==> config.mk <==
export PLATFORM = ihp-sg13g2
export DESIGN_NAME = issue_stage_flat
export DESIGN_NICKNAME = d
export VERILOG_FILES = /design/src/rtl/issue_stage_pkg.sv /design/src/rtl/issue_stage_if.sv /design/src/rtl/issue_stage_reg_scoreboard.sv /design/src/rtl/issue_stage.sv /design/src/flat_wrapper.sv
export SDC_FILE = /design/constraint.sdc
export NUM_CORES = 1
export LEC_CHECK = 0
export ABC_AREA = 1
export CORE_ASPECT_RATIO = 0.8
export CORE_MARGIN = 20
export CORE_UTILIZATION = 60
export CTS_CLUSTER_SIZE = 8
export DETAILED_ROUTE_END_ITERATION = 16
export DONT_BUFFER_PORTS = 1
export PLACE_DENSITY = 0.89
export SLEW_MARGIN = 20
export SYNTH_ARGS = -nofsm -noshare
export SYNTH_HDL_FRONTEND = slang
export SYNTH_SLANG_ARGS = --single-unit
export TNS_END_PERCENT = 1
==> constraint.sdc <==
create_clock -name clk -period 3.4 [get_ports clk]
set_input_delay 1.02 -clock clk [delete_from_list [all_inputs] [get_ports clk]]
set_output_delay 1.02 -clock clk [all_outputs]
set_load 0.005 [all_outputs]
==> src/rtl/issue_stage_pkg.sv <==
// Shared types for the issue stage: decoded instruction bundle and FSM states.
// Build option WB_BYPASS_EN lets writebacks clear hazards in the same cycle.
package issue_stage_pkg;

    localparam int DEF_NUM_REGS = 32;
    localparam int DEF_REG_AW   = 5;

    typedef struct packed {
        logic [31:0]           imm;
        logic [6:0]            op;
        logic [DEF_REG_AW-1:0] rd;
        logic [DEF_REG_AW-1:0] rs1;
        logic [DEF_REG_AW-1:0] rs2;
        logic                  uses_rs1;
        logic                  uses_rs2;
        logic                  writes_rd;
    } decoded_instr_t;

    typedef enum logic [1:0] {
        IDLE = 2'd0,
        LOAD = 2'd1,
        HOLD = 2'd2
    } issue_state_e;

endpackage

==> src/rtl/issue_stage_if.sv <==
// Dispatch-queue read port and execute handshake seen by the issue stage.
// master = issue stage side, slave = queue/execute side.
interface issue_stage_if;
    import issue_stage_pkg::*;

    logic           dq_empty;
    logic           dq_r_en;
    decoded_instr_t dq_instr;
    logic           ex_valid;
    logic           ex_ready;
    decoded_instr_t ex_instr;

    modport master (
        input  dq_empty, dq_instr, ex_ready,
        output dq_r_en, ex_valid, ex_instr
    );

    modport slave (
        output dq_empty, dq_instr, ex_ready,
        input  dq_r_en, ex_valid, ex_instr
    );

endinterface

==> src/rtl/issue_stage_reg_scoreboard.sv <==
// Busy-register scoreboard: set on issue, clear on writeback, set wins.
// WB_BYPASS_EN masks the writeback target out of the lookup vector.
module reg_scoreboard #(
    parameter int NUM_REGS = 32,
    parameter int REG_AW   = 5
) (
    input  logic                clk,
    input  logic                rst_n,
    input  logic                set_en,
    input  logic [REG_AW-1:0]   set_rd,
    input  logic                clr_en,
    input  logic [REG_AW-1:0]   clr_rd,
    input  logic [REG_AW-1:0]   rd_a,
    input  logic [REG_AW-1:0]   rd_b,
    output logic                hit_a,
    output logic                hit_b,
    output logic [NUM_REGS-1:0] busy_eff,
    output logic [NUM_REGS-1:0] busy
);

    logic [NUM_REGS-1:0] busy_q;
    logic [NUM_REGS-1:0] busy_d;
    logic [NUM_REGS-1:0] clr_mask;
    logic [NUM_REGS-1:0] set_mask;

    always_comb begin
        clr_mask = '0;
        set_mask = '0;
        if (clr_en && clr_rd != '0) clr_mask[clr_rd] = 1'b1;
        if (set_en && set_rd != '0) set_mask[set_rd] = 1'b1;
        busy_d    = (busy_q & ~clr_mask) | set_mask;
        busy_d[0] = 1'b0;
    end

    always_ff @(posedge clk or negedge rst_n) begin
        if (!rst_n) busy_q <= '0;
        else        busy_q <= busy_d;
    end

`ifdef WB_BYPASS_EN
    assign busy_eff = busy_q & ~clr_mask;
`else
    assign busy_eff = busy_q;
`endif

    assign hit_a = busy_eff[rd_a];
    assign hit_b = busy_eff[rd_b];
    assign busy  = busy_q;

endmodule

==> src/rtl/issue_stage.sv <==
// Issue stage: pops the dispatch queue, holds one instruction, issues on no hazard.
// Build option WB_BYPASS_EN: issue in the same cycle as the clearing writeback.
module issue_stage
    import issue_stage_pkg::*;
#(
    parameter int NUM_REGS = DEF_NUM_REGS,
    parameter int REG_AW   = DEF_REG_AW,
    parameter int CNT_W    = 32
) (
    input  logic                clk,
    input  logic                rst_n,
    input  logic                flush,
    issue_stage_if.master       bus,
    input  logic                wb_valid,
    input  logic [REG_AW-1:0]   wb_rd,
    output logic [NUM_REGS-1:0] busy_o,
    output logic [CNT_W-1:0]    stall_cnt
);

    issue_state_e        state_q, state_d;
    decoded_instr_t      hold_q;
    logic [CNT_W-1:0]    stall_q;
    logic                load;
    logic                pop;
    logic                offer;
    logic                issue;
    logic                hazard;
    logic                hit_rs1, hit_rs2;
    logic [NUM_REGS-1:0] busy_eff;

    reg_scoreboard #(
        .NUM_REGS (NUM_REGS),
        .REG_AW   (REG_AW)
    ) u_sb (
        .clk      (clk),
        .rst_n    (rst_n),
        .set_en   (issue && hold_q.writes_rd),
        .set_rd   (hold_q.rd),
        .clr_en   (wb_valid),
        .clr_rd   (wb_rd),
        .rd_a     (hold_q.rs1),
        .rd_b     (hold_q.rs2),
        .hit_a    (hit_rs1),
        .hit_b    (hit_rs2),
        .busy_eff (busy_eff),
        .busy     (busy_o)
    );

    assign hazard = (hold_q.uses_rs1 && hit_rs1)
                 || (hold_q.uses_rs2 && hit_rs2)
                 || (hold_q.writes_rd && busy_eff[hold_q.rd]);

    assign issue = offer && bus.ex_ready;

    always_comb begin
        state_d = state_q;
        load    = 1'b0;
        pop     = 1'b0;
        offer   = 1'b0;
        unique case (state_q)
            IDLE: begin
                if (!flush && !bus.dq_empty) begin
                    pop     = 1'b1;
                    state_d = LOAD;
                end
            end
            LOAD: begin
                if (flush) begin
                    state_d = IDLE;
                end else begin
                    load    = 1'b1;
                    state_d = HOLD;
                end
            end
            HOLD: begin
                if (flush) begin
                    state_d = IDLE;
                end else begin
                    offer = !hazard;
                    if (offer && bus.ex_ready) begin
                        // back-to-back pop keeps the 2-cycle cadence
                        pop     = !bus.dq_empty;
                        state_d = bus.dq_empty ? IDLE : LOAD;
                    end
                end
            end
            default: state_d = IDLE;
        endcase
    end

    always_ff @(posedge clk or negedge rst_n) begin
        if (!rst_n) begin
            state_q <= IDLE;
            hold_q  <= '0;
            stall_q <= '0;
        end else begin
            state_q <= state_d;
            if (load)       hold_q <= bus.dq_instr;
            else if (flush) hold_q <= '0;
            if (state_q == HOLD && hazard && !flush
                && stall_q != {CNT_W{1'b1}})
                stall_q <= stall_q + CNT_W'(1);
        end
    end

    assign bus.dq_r_en  = pop;
    assign bus.ex_valid = offer;
    assign bus.ex_instr = hold_q;
    assign stall_cnt    = stall_q;

endmodule

==> src/flat_wrapper.sv <==
// flat-port wrapper written by rule: the top's interface ports become plain ports
module issue_stage_flat import issue_stage_pkg::*;
#(
    parameter int NUM_REGS = DEF_NUM_REGS,
    parameter int REG_AW   = DEF_REG_AW,
    parameter int CNT_W    = 32
)
  (clk, rst_n, flush, wb_valid, wb_rd, busy_o, stall_cnt, bus_dq_empty, bus_dq_instr, bus_ex_ready, bus_dq_r_en, bus_ex_valid, bus_ex_instr);
  issue_stage_if bus_i ();
  input  logic clk;
  input  logic rst_n;
  input  logic flush;
  input  logic wb_valid;
  input  logic [REG_AW-1:0] wb_rd;
  output logic [NUM_REGS-1:0] busy_o;
  output logic [CNT_W-1:0] stall_cnt;
  input wire logic [$bits(bus_i.dq_empty)-1:0] bus_dq_empty;
  input wire logic [$bits(bus_i.dq_instr)-1:0] bus_dq_instr;
  input wire logic [$bits(bus_i.ex_ready)-1:0] bus_ex_ready;
  output wire logic [$bits(bus_i.dq_r_en)-1:0] bus_dq_r_en;
  output wire logic [$bits(bus_i.ex_valid)-1:0] bus_ex_valid;
  output wire logic [$bits(bus_i.ex_instr)-1:0] bus_ex_instr;
  assign bus_i.dq_empty = bus_dq_empty;
  assign bus_i.dq_instr = bus_dq_instr;
  assign bus_i.ex_ready = bus_ex_ready;
  assign bus_dq_r_en = bus_i.dq_r_en;
  assign bus_ex_valid = bus_i.ex_valid;
  assign bus_ex_instr = bus_i.ex_instr;
  issue_stage #(.NUM_REGS(NUM_REGS), .REG_AW(REG_AW), .CNT_W(CNT_W)) u_core (.clk(clk), .rst_n(rst_n), .flush(flush), .bus(bus_i), .wb_valid(wb_valid), .wb_rd(wb_rd), .busy_o(busy_o), .stall_cnt(stall_cnt));
endmodule
==> ihp-sg13g2_excerpts/config.mk <==
# Excerpt of ihp-sg13g2/config.mk
# The design's config.mk overrides what is set with ?=.
export DONT_USE_CELLS += \
sg13g2_lgcp_1 \
sg13g2_sighold \
sg13g2_slgcp_1 \
sg13g2_dfrbp_2
export IO_PLACER_V ?= Metal2
export IO_PLACER_H ?= Metal3
export MIN_ROUTING_LAYER    ?= Metal2
export MAX_ROUTING_LAYER    ?= Metal5
==> ihp-sg13g2_excerpts/tech.lef <==
# Excerpt of ihp-sg13g2/lef/sg13g2_tech.lef
LAYER Metal1
  TYPE ROUTING ;
  DIRECTION HORIZONTAL ;
  PITCH 0.42 ;
  WIDTH 0.16 ;
END Metal1
LAYER Metal2
  TYPE ROUTING ;
  DIRECTION VERTICAL ;
  PITCH 0.48 ;
  WIDTH 0.20 ;
END Metal2
LAYER Metal3
  TYPE ROUTING ;
  DIRECTION HORIZONTAL ;
  PITCH 0.42 ;
  WIDTH 0.20 ;
END Metal3
LAYER Metal4
  TYPE ROUTING ;
  DIRECTION VERTICAL ;
  PITCH 0.48 ;
  WIDTH 0.20 ;
END Metal4
LAYER Metal5
  TYPE ROUTING ;
  DIRECTION HORIZONTAL ;
  PITCH 0.42 ;
  WIDTH 0.20 ;
END Metal5
# Excerpt of ihp-sg13g2/lef/sg13g2_stdcell.lef
SITE CoreSite
  CLASS CORE ;
  SIZE 0.48 BY 3.78 ;
END CoreSite
==> ihp-sg13g2_excerpts/setRC.tcl <==
# Excerpt of ihp-sg13g2/setRC.tcl
# kohm/um and pF/um, for estimates until the routed wires are extracted.
set_layer_rc -layer Metal2 -resistance 2.53519E-03 -capacitance 1.69121E-04
set_layer_rc -layer Metal3 -resistance 1.54329E-03 -capacitance 1.82832E-04
set_layer_rc -layer Metal4 -resistance 6.31424E-04 -capacitance 1.66454E-04
set_layer_rc -layer Metal5 -resistance 6.84051E-04 -capacitance 8.57431E-05
set_wire_rc -signal -resistance 2.07259E-03 -capacitance 1.73072E-04
set_wire_rc -clock -resistance 2.48603E-03 -capacitance 1.44812E-04
==> ihp-sg13g2_excerpts/cells.lib <==
/* An excerpt, not the whole library; the values are those that the flow read. It holds, for a
   selection of cell families, the type with the most instances after synthesis (run 1). It also
   covers part of the worst setup path after synthesis (run 1). Delay tables are given for some arcs
   of that path. Other cells, attributes and tables are omitted. */
/* ihp-sg13g2/lib/sg13g2_stdcell_typ_1p20V_25C.lib */
library (sg13g2_stdcell_typ_1p20V_25C) {
  delay_model : table_lookup;
  capacitive_load_unit (1,pf);
  leakage_power_unit : "1pW";
  time_unit : "1ns";
  voltage_unit : "1V";
  nom_temperature : 25;
  nom_voltage : 1.2;
  operating_conditions (sg13g2_stdcell_typ_1p20V_25C) {
    process : 1;
    temperature : 25;
    voltage : 1.2;
  }
  lu_table_template (TIMING_DELAY_7x7ds1) {
    variable_1 : input_net_transition;
    variable_2 : total_output_net_capacitance;
  }
  cell (sg13g2_dfrbpq_1) {
    area : 48.9888;
    cell_leakage_power : 510.516;
    pin (Q) {
      direction : "output";
      function : "IQ";
      max_capacitance : 0.3;
    }
    pin (CLK) {
      direction : "input";
      capacitance : 0.00276968;
    }
    pin (D) {
      direction : "input";
      capacitance : 0.00141962;
    }
    pin (RESET_B) {
      direction : "input";
      capacitance : 0.00508666;
    }
    ff (IQ,IQN) {
      clear : "RESET_B'";
      clocked_on : "CLK";
      next_state : "D";
    }
  }
  cell (sg13g2_inv_1) {
    area : 5.4432;
    cell_leakage_power : 63.0032;
    pin (Y) {
      direction : "output";
      function : "!(A)";
      max_capacitance : 0.3;
      timing () {
        related_pin : "A";
        timing_sense : negative_unate;
        timing_type : combinational;
        cell_fall (TIMING_DELAY_7x7ds1) {
          index_1 ("0.0186, 0.0966, 0.174, 0.3294, 0.6408, 1.263, 2.5074");
          index_2 ("0.001, 0.0234, 0.039, 0.0648, 0.108, 0.18, 0.3");
          values ( \
            "0.0198838, 0.0721482, 0.106608, 0.163526, 0.258838, 0.417664, 0.68239", \
            "0.0396842, 0.11785, 0.155482, 0.21366, 0.309006, 0.467732, 0.732414", \
            "0.0504068, 0.151895, 0.196172, 0.259858, 0.357974, 0.517016, 0.781368", \
            "0.0639681, 0.20284, 0.259958, 0.33725, 0.447722, 0.613551, 0.87889", \
            "0.0825663, 0.278092, 0.355484, 0.457674, 0.59548, 0.788178, 1.07181", \
            "0.10692, 0.382434, 0.493138, 0.633677, 0.820791, 1.06594, 1.40599", \
            "0.138582, 0.518518, 0.678865, 0.883179, 1.1421, 1.4823, 1.92415" \
          );
        }
      }
    }
    pin (A) {
      direction : "input";
      capacitance : 0.00286745;
    }
  }
  cell (sg13g2_nand2_1) {
    area : 7.2576;
    cell_leakage_power : 81.2456;
    pin (Y) {
      direction : "output";
      function : "!(A*B)";
      max_capacitance : 0.3;
    }
    pin (A) {
      direction : "input";
      capacitance : 0.00288593;
    }
    pin (B) {
      direction : "input";
      capacitance : 0.00297812;
    }
  }
  cell (sg13g2_nor2_1) {
    area : 7.2576;
    pin (Y) {
      direction : "output";
      function : "!(A+B)";
      max_capacitance : 0.3;
      timing () {
        related_pin : "B";
        timing_sense : negative_unate;
        timing_type : combinational;
        cell_rise (TIMING_DELAY_7x7ds1) {
          index_1 ("0.0186, 0.0966, 0.174, 0.3294, 0.6408, 1.263, 2.5074");
          index_2 ("0.001, 0.0234, 0.039, 0.0648, 0.108, 0.18, 0.3");
          values ( \
            "0.0354437, 0.167884, 0.257977, 0.406183, 0.654438, 1.06774, 1.75696", \
            "0.0583183, 0.203188, 0.293381, 0.442158, 0.690831, 1.10461, 1.79402", \
            "0.0706742, 0.236449, 0.327929, 0.476635, 0.725244, 1.14, 1.82824", \
            "0.0875366, 0.294866, 0.395804, 0.54924, 0.798443, 1.21217, 1.90141", \
            "0.110238, 0.382659, 0.507416, 0.682432, 0.944948, 1.36212, 2.05097", \
            "0.139966, 0.503209, 0.664244, 0.885028, 1.19355, 1.64636, 2.34522", \
            "0.178398, 0.659607, 0.878351, 1.16965, 1.5666, 2.11326, 2.89652" \
          );
        }
      }
    }
    pin (A) {
      direction : "input";
      capacitance : 0.00304068;
    }
    pin (B) {
      direction : "input";
      capacitance : 0.00291906;
    }
  }
  cell (sg13g2_o21ai_1) {
    area : 9.072;
    cell_leakage_power : 126.64;
    pin (Y) {
      direction : "output";
      function : "!((A1+A2)*B1)";
      max_capacitance : 0.3;
    }
    pin (A1) {
      direction : "input";
      capacitance : 0.00337155;
    }
    pin (A2) {
      direction : "input";
      capacitance : 0.0033406;
    }
    pin (B1) {
      direction : "input";
      capacitance : 0.00320963;
    }
  }
}
; ---- Use of the excerpt's cells after synthesis (run 1)
[synth_cell_usage]
columns = cell, count, total_area_um2
row1 = nand2_1, 201, 1458.8
row2 = dfrbpq_1, 122, 5976.6
row3 = inv_1, 115, 626.0
row4 = o21ai_1, 102, 925.3
row5 = nor2_1, 25, 181.4
row6 = types not in the excerpt (26), 266, 2806.6
row7 = total, 831, 11974.8

; ---- Worst setup path after synthesis (run 1), arc by arc
; OpenSTA, ideal clock, no wires.
[synth_path_start]
path_kind = input port to output port
input_arrival_ns = 1.0200
[synth_path_arcs]
columns = cell, arc, edges, in_slew_ns, fanout, load_cap_pF, arc_delay_ns
row1 = nor3_1, B to Y, fall to rise, 0.0000, 2, 0.0089, 0.1349
row2 = inv_1, A to Y, rise to fall, 0.1488, 4, 0.0120, 0.0932
row3 = nor2_1, B to Y, fall to rise, 0.0669, 2, 0.0057, 0.0790
row4 = a21o_1, A2 to X, rise to rise, 0.0736, 1, 0.0050, 0.1208
[synth_path_end]
arrival_time_ns = 1.4479
t_required_ns = 2.3800
slack_ns = 0.9321

==> results of run 1 <==
-- layout by cell type (no fill, tap or decap) --
| master | count |
|---|---|
| inv_4 | 1 |
| nor3_1 | 10 |
| a21o_1 | 2 |
| and2_1 | 2 |
| buf_1 | 41 |
| inv_1 | 121 |
| a21oi_2 | 3 |
| buf_8 | 33 |
| buf_16 | 16 |
| nand2b_1 | 10 |
| nor3_2 | 7 |
| xor2_1 | 2 |
| nand3_1 | 91 |
| nand4_1 | 3 |
| nor2_1 | 25 |
| nor2_2 | 7 |
| nor2b_2 | 3 |
| tielo | 1 |
| nor2b_1 | 24 |
| a22oi_1 | 7 |
| nor4_1 | 2 |
| o21ai_1 | 102 |
| nand2_1 | 201 |
| xnor2_1 | 9 |
| inv_2 | 7 |
| and3_1 | 1 |
| a21oi_1 | 28 |
| nand2_2 | 7 |
| dfrbpq_1 | 122 |
| buf_2 | 1 |
-- metrics by stage --
stage	setup slack [ns]	utilization	total power [uW]	cells	hold WS, ns
CTS	0.247	0.696	4070	889	0.311
finish	0.258	0.696	4070	889	0.305
floorplan	0.932	-	2110	831	0.276
global placement	0.715	0.615	2130	834	0.299
global route	0.0394	0.696	4160	889	0.320
detailed placement	0.634	0.615	2140	834	0.303
-- cell type report --
| type | count | area (sq um) |
|---|---|---|
| flip-flops and latches | 122 | 5980 |
| fillers | 848 | 5790 |
| repair buffers | 42 | 307 |
| inverters | 123 | 688 |
| tie cells | 1 | 7.26 |
| clock buffers | 49 | 1500 |
| multi-input cells | 546 | 4740 |
| clock inverters | 6 | 32.7 |
-- logic make-up after synthesis --
family | share of synthesized area
other | 0.000606
xor gates and xnor gates | 0.0133
and+or+nand+nor | 0.272
DFF | 0.499
buffers and inverters | 0.105
AOI/OAI and AO/OA | 0.111
-- report_power, final --
group / internal [uW] / switching [uW] / total [uW]
Clock: 1400 / 546 / 1940
Combinational: 37.2 / 77.3 / 115
Sequential: 1980 / 28.6 / 2010
Total: 3420 / 652 / 4070
-- worst max path at each step --
stage	from	cells after the start	end	slack, ns
3_5_place_dp	u_core.bus.ex_instr[14]	15	bus_dq_r_en	0.63
4_1_cts	u_core.bus.ex_instr[14]	15	bus_dq_r_en	0.25
6_report	u_core.bus.ex_instr[14]	15	bus_dq_r_en	0.26
3_3_place_gp	u_core.bus.ex_instr[14]	15	bus_dq_r_en	0.72
5_1_grt	u_core.bus.ex_instr[14]	15	bus_dq_r_en	0.04
2_1_floorplan	flush	4	bus_dq_r_en	0.93
-- critical path, stage by stage, from the launching register on --
cell	delay, ns
dfrbpq_1	0.22
buf_1	0.18
nor2_2	0.09
buf_1	0.14
buf_1	0.15
nand2_1	0.06
o21ai_1	0.05
nor2_1	0.06
nor2b_1	0.04
nor2_1	0.05
nor2b_1	0.10
nand2_1	0.05
nand2_1	0.04
nand3_1	0.21
nor2b_2	0.14
a21o_1	0.16
-- layer usage --
metal | share of wire | routed length (microns) | up-vias
Metal1 | - | - | 2859
Metal5 | 0.0031 | 85 | -
Metal3 | 0.50 | 13500 | 195
Metal4 | 0.034 | 930 | 4
Metal2 | 0.46 | 12500 | 2613
-- registers in the layout (all words and copies together), names as in the netlist --
signal / flops
u_core.u_sb.busy: 31
u_core.stall_cnt: 32
u_core.bus.ex_instr: 57
u_core.state_q: 2
==> impl_metrics.py, run 1 <==
metrics = {
    "sta": {
        "fmax_mhz": 318,
        "drv_fanout": 1,
        "tightest_slew_ns": 0.414,
        "timing.final.max_slew_violations": 0,
        "finalCritPeriodShare": 0.924,
        "rsz0062_at_grt": "no",
        "hold_viol": 0,
        "tns_ns": 0,
        "min_period_ns": 3.14,
        "slew_headroom": 0.835,
        "setup-violations-final": 0,
        "fin_skew_ns": 0.00532,
    },
    "power_and_ir_drop": {
        "ir_worst_vdd_mv": 4.57,
        "leakage_uw": 0.457,
        "powerDensity_nw_per_um2": 307,
    },
    "grt": {
        "overflow": 0,
        "grt_use_metal3": 0.194,
        "metal4_usage": 0.00186,
        "metal2_usage": 0.246,
        "grt_pass1_vias": 5707,
        "grt_max_degree": 123,
        "grt_antenna_before_repair": 0,
        "grt_pass1_wl_mm": 41.3,
        "grt.busiest_layer": "Metal2",
        "grt_usage": 0.109,
    },
    "layout": {
        "n_antenna_cell": 0,
        "area_delta_synth_final_pct": 10.7,
        "nets": 953,
        "layout-drive-gt1-share": 0.0956,
        "design_area_sq_um": 13300,
    },
    "clocking": {
        "cts_root_buf": "buf_8",
        "clock_path_buffers": 3,
        "cts_setup_buffers": 0,
        "clock-sinks": 122,
        "cts_resized": 0,
        "insertion_delay_ns": 0.36,
        "hold_buffers": 0,
        "cts_made_buffers": 49,
        "cts_tree": "built",
        "cts_htree_levels": 5,
        "clk_pin_slew_worst_paths_ns": 0.02,
    },
    "yosys": {
        "yosys.cell_types.count": 31,
        "ys_ff_latch": 122,
        "postSynthAreaPerCell_sq_um": 14.4,
        "ys.flop_type": "dfrbpq_1",
        "synth_area_leaders": "dfrbpq_1 (50%), nand2_1 (12%), o21ai_1 (7.7%)",
        "synth.top_cells.by_count": "nand2_1 (201), dfrbpq_1 (122), inv_1 (115)",
        "seq_area_frac_synth": 0.499,
        "synth_cells": 831,
        "yosysWarnings": 1,
        "yosysMostFrequentCell": "nand2_1",
        "synth.top_cell.area_share": 0.499,
        "synth_nets": 899,
        "yosysTopAreaCell": "dfrbpq_1",
        "netlist_area_sq_um": 12000,
    },
    "detailed_routing": {
        "wirelength_mm": 27.1,
        "viasPerCell": 6.38,
        "vias": 5671,
        "routedWlPerCell_microns": 30.4,
        "antenna_left": 0,
        "firstDrtPassIters": 4,
        "drt_iter0_drc": 429,
        "drc": 0,
    },
    "die": {
        "rows": 32,
        "die_w_microns": 198,
        "start_util": 0.629,
        "core_region_area_sq_um": 19000,
        "die_area_sq_um": 32900,
        "io_pins": 191,
        "tap_cells": 0,
        "fp.dieH_microns": 166,
    },
    "critical_path": {
        "path_class": "reg2out",
        "end_kind": "primary output",
        "worstPathArrival_ns": 2.12,
        "rr_startpoint": "u_core.bus.ex_instr[14]",
        "rr_endpoint": "u_core.u_sb.busy[30]",
        "r2r_slack_ns": 0.72,
        "reg2reg_depth": 21,
        "critPathMaxFanout": 7,
        "cp-start-kind": "flop",
        "cp.required_ns": 2.38,
    },
    "placed_design": {
        "dp_hpwl_mm": 20.1,
        "dpl-instance-area_sq_um": 11700,
        "portBuffers": 0,
        "gp_congestion": 0.594,
    },
    "hold_path": {
        "holdPathEnd": "u_core.bus.ex_instr[40]",
        "hold_class": "reg2reg",
        "min-delay-start": "u_core.bus.ex_instr[40]",
        "worstHoldPathCells": 2,
    },
    "outcome": {
        "failed_checks": "max-fanout violations",
        "status": "finished with violations",
    },
    "job": {
        "maxCapViolCount": 0,
    },
}
No activity file was read; power rests on OpenSTA's default activity.
==> run 2: changes to the inputs <==
--- a/config.mk
+++ b/config.mk
@@ -7,7 +7,6 @@
 export LEC_CHECK = 0
 export ABC_AREA = 1
 export CORE_ASPECT_RATIO = 0.8
-export CORE_MARGIN = 20
 export CORE_UTILIZATION = 60
 export CTS_CLUSTER_SIZE = 8
 export DETAILED_ROUTE_END_ITERATION = 16
==> constraint.sdc (replaced) <==
create_clock -name clk -period 3.4 [get_ports clk]
set_input_delay 0.34 -clock clk [delete_from_list [all_inputs] [get_ports clk]]
set_output_delay 0.34 -clock clk [all_outputs]
set_load 0.005 [all_outputs]
==> impl_metrics.py, run 2 (synthesis gave the netlist of run 1 again) <==
metrics = {
    "layout": {
        "area_delta_synth_final_pct": 10.7,
        "nets": 953,
        "largest_reg_flops": 57,
        "layout-drive-gt1-share": 0.0945,
        "nFillCells": 918,
        "fin_cells": 889,
        "n_antenna_cell": 0,
        "final_common_cell": "nand2_1",
        "layout_common_cells": "nand2_1 (201), dfrbpq_1 (122), inv_1 (121), o21ai_1 (102), nand3_1 (91)",
    },
    "die": {
        "rows": 33,
        "core_region_area_sq_um": 19600,
        "die_area_sq_um": 31100,
        "io_pins": 191,
        "die_w_microns": 193,
        "tap_cells": 0,
        "fp.dieH_microns": 161,
        "start_util": 0.610,
    },
    "placed_design": {
        "post-place-ws_ns": 1.04,
        "dp_hpwl_mm": 20.0,
        "gp_congestion": 0.577,
        "portBuffers": 0,
        "place_inst": 834,
    },
    "clocking": {
        "hold_buffers": 0,
        "cts_resized": 0,
        "insertion_delay_ns": 0.36,
        "cts_tree": "built",
        "cts_htree_levels": 5,
        "clk_pin_slew_worst_paths_ns": 0.02,
        "cts_setup_buffers": 0,
        "clock_path_buffers": 3,
        "cts_made_buffers": 49,
        "clock-sinks": 122,
        "cts_root_buf": "buf_8",
    },
    "critical_path": {
        "worstPathArrival_ns": 2.70,
        "end_kind": "flop",
        "path_class": "reg2reg",
        "critPathMaxFanout": 8,
        "cp.required_ns": 3.64,
        "cp-start-kind": "flop",
    },
    "sta": {
        "tns_ns": 0,
        "fmax_mhz": 406,
        "setup_ws_ns": 0.939,
        "finalCritPeriodShare": 0.724,
        "rsz0062_at_grt": "no",
        "timing.final.max_slew_violations": 0,
        "setup-violations-final": 0,
        "hold_viol": 0,
        "fin_skew_ns": 0.00639,
        "drv_fanout": 1,
        "tightest_slew_ns": 0.496,
        "slew_headroom": 0.802,
        "min_period_ns": 2.46,
    },
    "grt": {
        "grt_usage": 0.115,
        "grt_pass1_vias": 5706,
        "grt_pass1_wl_mm": 41.1,
        "overflow": 0,
        "grt_antenna_before_repair": 0,
        "grt_max_degree": 123,
    },
    "detailed_routing": {
        "drc": 0,
        "vias": 5802,
        "routedWlPerCell_microns": 30.4,
        "viasPerCell": 6.53,
        "drt_iter0_drc": 448,
        "firstDrtPassIters": 5,
        "wirelength_mm": 27.0,
        "antenna_left": 0,
    },
    "power_and_ir_drop": {
        "powerDensity_nw_per_um2": 308,
        "leakage_uw": 0.490,
        "ir_worst_vdd_mv": 12.8,
    },
    "outcome": {
        "status": "finished with violations",
        "failed_checks": "max-fanout violations",
    },
    "hold_path": {
        "hold_class": "in2async",
    },
    "job": {
        "maxCapViolCount": 0,
    },
}
[run 2: cell count changes in the layout (fill, tap and decap cells not counted)]
cell,before,now
buf_2,1,0
buf_1,41,42
[run 2: layout make-up]
class / instances / area, sq um / area share
Clock buffer: 49 / 1500 / 0.113
Multi-Input combinational cell: 546 / 4740 / 0.358
Tie cell: 1 / 7.26 / 0.000548
Sequential cell: 122 / 5980 / 0.451
Clock inverter: 6 / 32.7 / 0.00246
Inverter: 123 / 688 / 0.0519
Timing Repair Buffer: 42 / 305 / 0.0230
[run 2: final timing paths]
path | from | endpoint | slack (ns) | cells after the start
max in group asynchronous | rst_n | u_core.bus.ex_instr[3] | 3.24 | 0
worst min-delay path | rst_n | u_core.bus.ex_instr[52] | 0.09 | 0
worst max register to register | u_core.bus.ex_instr[14] | u_core.u_sb.busy[16] | 0.94 | 19
worst max-delay path | u_core.bus.ex_instr[14] | u_core.u_sb.busy[16] | 0.94 | 19
min in group clk | bus_dq_instr[30] | u_core.bus.ex_instr[30] | 0.09 | 2
worst min register to register | u_core.bus.ex_instr[23] | u_core.bus.ex_instr[23] | 0.30 | 2
[run 2: routing by layer]
layer	global-route usage	wire, microns	vias up
Metal1	-	-	2863
Metal2	0.263	12600	2698
Metal3	0.198	13000	228
Metal4	0.00540	1320	13
Metal5	0	84	-
[run 2: through the flow]
stage          total power (uW)   util  cell area (sq um)  hold slack (ns)
2_1_floorplan              2110      -              12000            0.276
3_3_place_gp               2130  0.597              11700            0.297
4_1_cts                    4070  0.675              13300           0.0729
6_report                   4080  0.675              13300           0.0922
5_1_grt                    4170  0.675              13300           0.0667
3_5_place_dp               2140  0.597              11700            0.301
[run 2: critical path: stages (launching register included)]
cell      delay [ns]
dfrbpq_1        0.22
buf_1           0.17
nor2_2          0.13
buf_1           0.19
nand2_1         0.06
o21ai_1         0.06
nor2_1          0.08
nor2b_1         0.05
nor2_1          0.07
nor2b_1         0.11
nand2_1         0.06
nand2_1         0.04
nand3_1         0.18
nor2b_2         0.13
nand2_2         0.12
nor2b_2         0.12
buf_1           0.17
buf_1           0.19
nand3_1         0.12
nand2_1         0.05
[run 2: power breakdown]
group          switching [uW]  internal [uW]
Combinational            77.4           37.0
Clock                     553           1400
Sequential               28.5           1980
==> run 3: changes to the inputs <==
--- a/config.mk
+++ b/config.mk
@@ -5,7 +5,7 @@
 export SDC_FILE = /design/constraint.sdc
 export NUM_CORES = 1
 export LEC_CHECK = 0
-export ABC_AREA = 1
+export ABC_AREA = 0
 export CORE_ASPECT_RATIO = 0.8
 export CORE_UTILIZATION = 60
 export CTS_CLUSTER_SIZE = 8
==> constraint.sdc (replaced) <==
create_clock -name clk -period 2.3 [get_ports clk]
set_input_delay 0.23 -clock clk [delete_from_list [all_inputs] [get_ports clk]]
set_output_delay 0.23 -clock clk [all_outputs]
set_load 0.005 [all_outputs]
==> impl_metrics.py, run 3 <==
metrics = {
    "sta": {
        "fin_skew_ns": 0.00702,
        "tns_ns": 0,
        "timing.final.max_slew_violations": 0,
        "hold_viol": 11,
        "min_period_ns": 2.22,
        "drv_fanout": 1,
        "setup-violations-final": 0,
        "tightest_slew_ns": 0.371,
        "finalCritPeriodShare": 0.965,
        "fmax_mhz": 451,
        "rsz0062_at_grt": "no",
        "holdWs_ns": -0.0203,
        "slew_headroom": 0.852,
    },
    "yosys": {
        "yosys.cell_types.count": 34,
        "ys.flop_type": "dfrbpq_1",
        "synth_nets": 639,
        "yosysTopAreaCell": "dfrbpq_1",
        "synth-xor-area-share": 0.0400,
        "synthMuxAreaShare": 0.0916,
        "seq_area_frac_synth": 0.549,
        "synth_cells": 571,
        "synth.top_cells.by_count": "dfrbpq_1 (122), inv_1 (78), o21ai_1 (65)",
        "synth_area_leaders": "dfrbpq_1 (55%), mux4_1 (7.0%), a22oi_1 (5.7%)",
        "synth-compound-area-share": 0.122,
        "netlist_area_sq_um": 10900,
        "synth_comb_area_leader": "compound AO/OA/AOI/OAI gates",
        "yosysWarnings": 1,
        "postSynthAreaPerCell_sq_um": 19.1,
        "yosysMostFrequentCell": "dfrbpq_1",
        "synthSimpleGateAreaFrac": 0.117,
        "ys_ff_latch": 122,
        "synth.top_cell.area_share": 0.549,
    },
    "die": {
        "io_pins": 191,
        "rows": 31,
        "fp.dieH_microns": 156,
        "die_w_microns": 186,
        "core_region_area_sq_um": 17600,
        "die_area_sq_um": 28900,
        "tap_cells": 0,
        "start_util": 0.619,
    },
    "layout": {
        "layout-drive-gt1-share": 0.105,
        "design_area_sq_um": 13100,
        "n_antenna_cell": 0,
        "layout_common_cells": "dfrbpq_1 (122), inv_1 (84), o21ai_1 (65), a22oi_1 (57), dlygate4sd3_1 (53)",
        "fin_cells": 676,
        "largest_reg_flops": 57,
        "nets": 740,
        "final_common_cell": "dfrbpq_1",
        "area_delta_synth_final_pct": 20.5,
    },
    "detailed_routing": {
        "drt_iter0_drc": 502,
        "drc": 0,
        "viasPerCell": 7.70,
        "firstDrtPassIters": 5,
        "vias": 5204,
        "antenna_left": 0,
        "dr_wl_metal3_mm": 12.7,
        "wirelength_mm": 28.7,
        "metal4_length_mm": 2.09,
        "wl_metal2_mm": 13.9,
        "routedWlPerCell_microns": 42.5,
    },
    "grt": {
        "overflow": 0,
        "grt_max_degree": 123,
        "grt_pass1_vias": 5063,
        "grt_antenna_before_repair": 0,
        "grt_pass1_wl_mm": 42.2,
        "grt_usage": 0.132,
    },
    "critical_path": {
        "critPathMaxFanout": 8,
        "cp.required_ns": 2.07,
        "startpoint": "u_core.bus.ex_instr[13]",
        "cp-start-kind": "flop",
        "path_class": "reg2out",
        "end_kind": "primary output",
        "worstPathArrival_ns": 1.99,
        "rr_startpoint": "u_core.bus.ex_instr[13]",
    },
    "clocking": {
        "insertion_delay_ns": 0.36,
        "cts_tree": "built",
        "clock_path_buffers": 3,
        "cts_root_buf": "buf_8",
        "cts_made_buffers": 49,
        "clk_pin_slew_worst_paths_ns": 0.03,
        "clock-sinks": 122,
        "cts_htree_levels": 5,
    },
    "power_and_ir_drop": {
        "powerDensity_nw_per_um2": 464,
        "finalPower_uw": 6090,
        "leakage_uw": 0.402,
        "ir_worst_vdd_mv": 11.0,
    },
    "job": {
        "maxCapViolCount": 0,
    },
    "outcome": {
        "status": "finished with violations",
        "failed_checks": "negative hold slack, max-fanout violations",
    },
    "placed_design": {
        "dp_hpwl_mm": 18.9,
        "dpl-instance-area_sq_um": 10700,
        "place_inst": 565,
        "portBuffers": 0,
        "gp_congestion": 0.520,
    },
    "hold_path": {
        "hold_class": "in2async",
    },
}
run 3: cell types whose count changed in the layout (fill, tap and decap cells not counted), moves of 15 or more:
cell | before | now
inv_1 | 121 | 84
nand2_1 | 201 | 19
dlygate4sd3_1 | 0 | 53
nand3_1 | 91 | 17
mux4_1 | 0 | 20
a21oi_1 | 28 | 6
xor2_1 | 2 | 17
a22oi_1 | 7 | 57
o21ai_1 | 102 | 65
nor2_1 | 25 | 9
run 3: logic make-up (layout without fill, tap and decap cells):
| family | Yosys count | after routing |
|---|---|---|
| AO/OA/AOI/OAI | 133 | 133 |
| XOR/XNOR | 30 | 30 |
| buffers and inverters | 119 | 224 |
| flip-flops | 122 | 122 |
| multiplexers | 33 | 33 |
| other | 1 | 1 |
| AND/OR/NAND/NOR | 133 | 133 |
run 3: critical path, stage by stage, from the launching register on:
cell and delay, ns:
dfrbpq_1 0.23, buf_2 0.18, mux2_1 0.19, nand3_1 0.07, nand4_1 0.15, a221oi_1 0.30
a21oi_2 0.15, nor2_2 0.11, nand2_1 0.10, a21oi_1 0.15
run 3: per-layer routing:
| metal | global-route usage | vias to the layer above | share of wire |
|---|---|---|---|
| Metal1 | - | 2320 | - |
| Metal2 | 0.327 | 2549 | 0.48 |
| Metal3 | 0.201 | 325 | 0.44 |
| Metal4 | 0.0137 | 10 | 0.073 |
| Metal5 | 0 | - | 0.0021 |
run 3: through the flow:
stage / hold slack, ns / utilization / worst slack [ns]
floorplan: 0.272 / - / 0.645
global placement: 0.299 / 0.608 / 0.298
detailed placement: 0.304 / 0.608 / 0.216
CTS: 0.000360 / 0.745 / 0.0116
global route: 0.000864 / 0.746 / 0.00213
finish: -0.0203 / 0.746 / 0.0815
run 3: area by class of cell:
cell class	count	area [sq um]
tie	1	7.26
fill	632	4470
timing repair buffer	91	1150
clock inverter	6	32.7
inverter	78	425
sequential	122	5980
multi-input combinational	329	4040
clock buffer	49	1500
run 3: final timing paths:
kind	endpoint	slack [ns]	cells after the start
max	bus_dq_r_en	0.08	9
min	u_core.bus.ex_instr[55]	-0.02	0
max reg2reg	u_core.u_sb.busy[1]	0.17	10
min reg2reg	u_core.stall_cnt[20]	0.30	1
max in group asynchronous	u_core.u_sb.busy[1]	2.22	0
min in group clk	u_core.bus.ex_instr[51]	0.02	2
run 3: what timing repair did:
| action | 4_1_cts | 5_1_grt |
|---|---|---|
| endpoints found under the setup margin | 1 | 1 |
| gates resized for setup | 2 | 1 |
| hold buffers | 53 | 0 |
| pin swaps | 0 | 2 |
| hold endpoints to repair | 52 | 0 |
| setup buffers | 0 | 3 |
run 3: power by group:
group          switching [uW]  internal [uW]
Clock                     842           2060
Sequential               44.7           2920
Combinational            98.1            124
Total                     985           5100
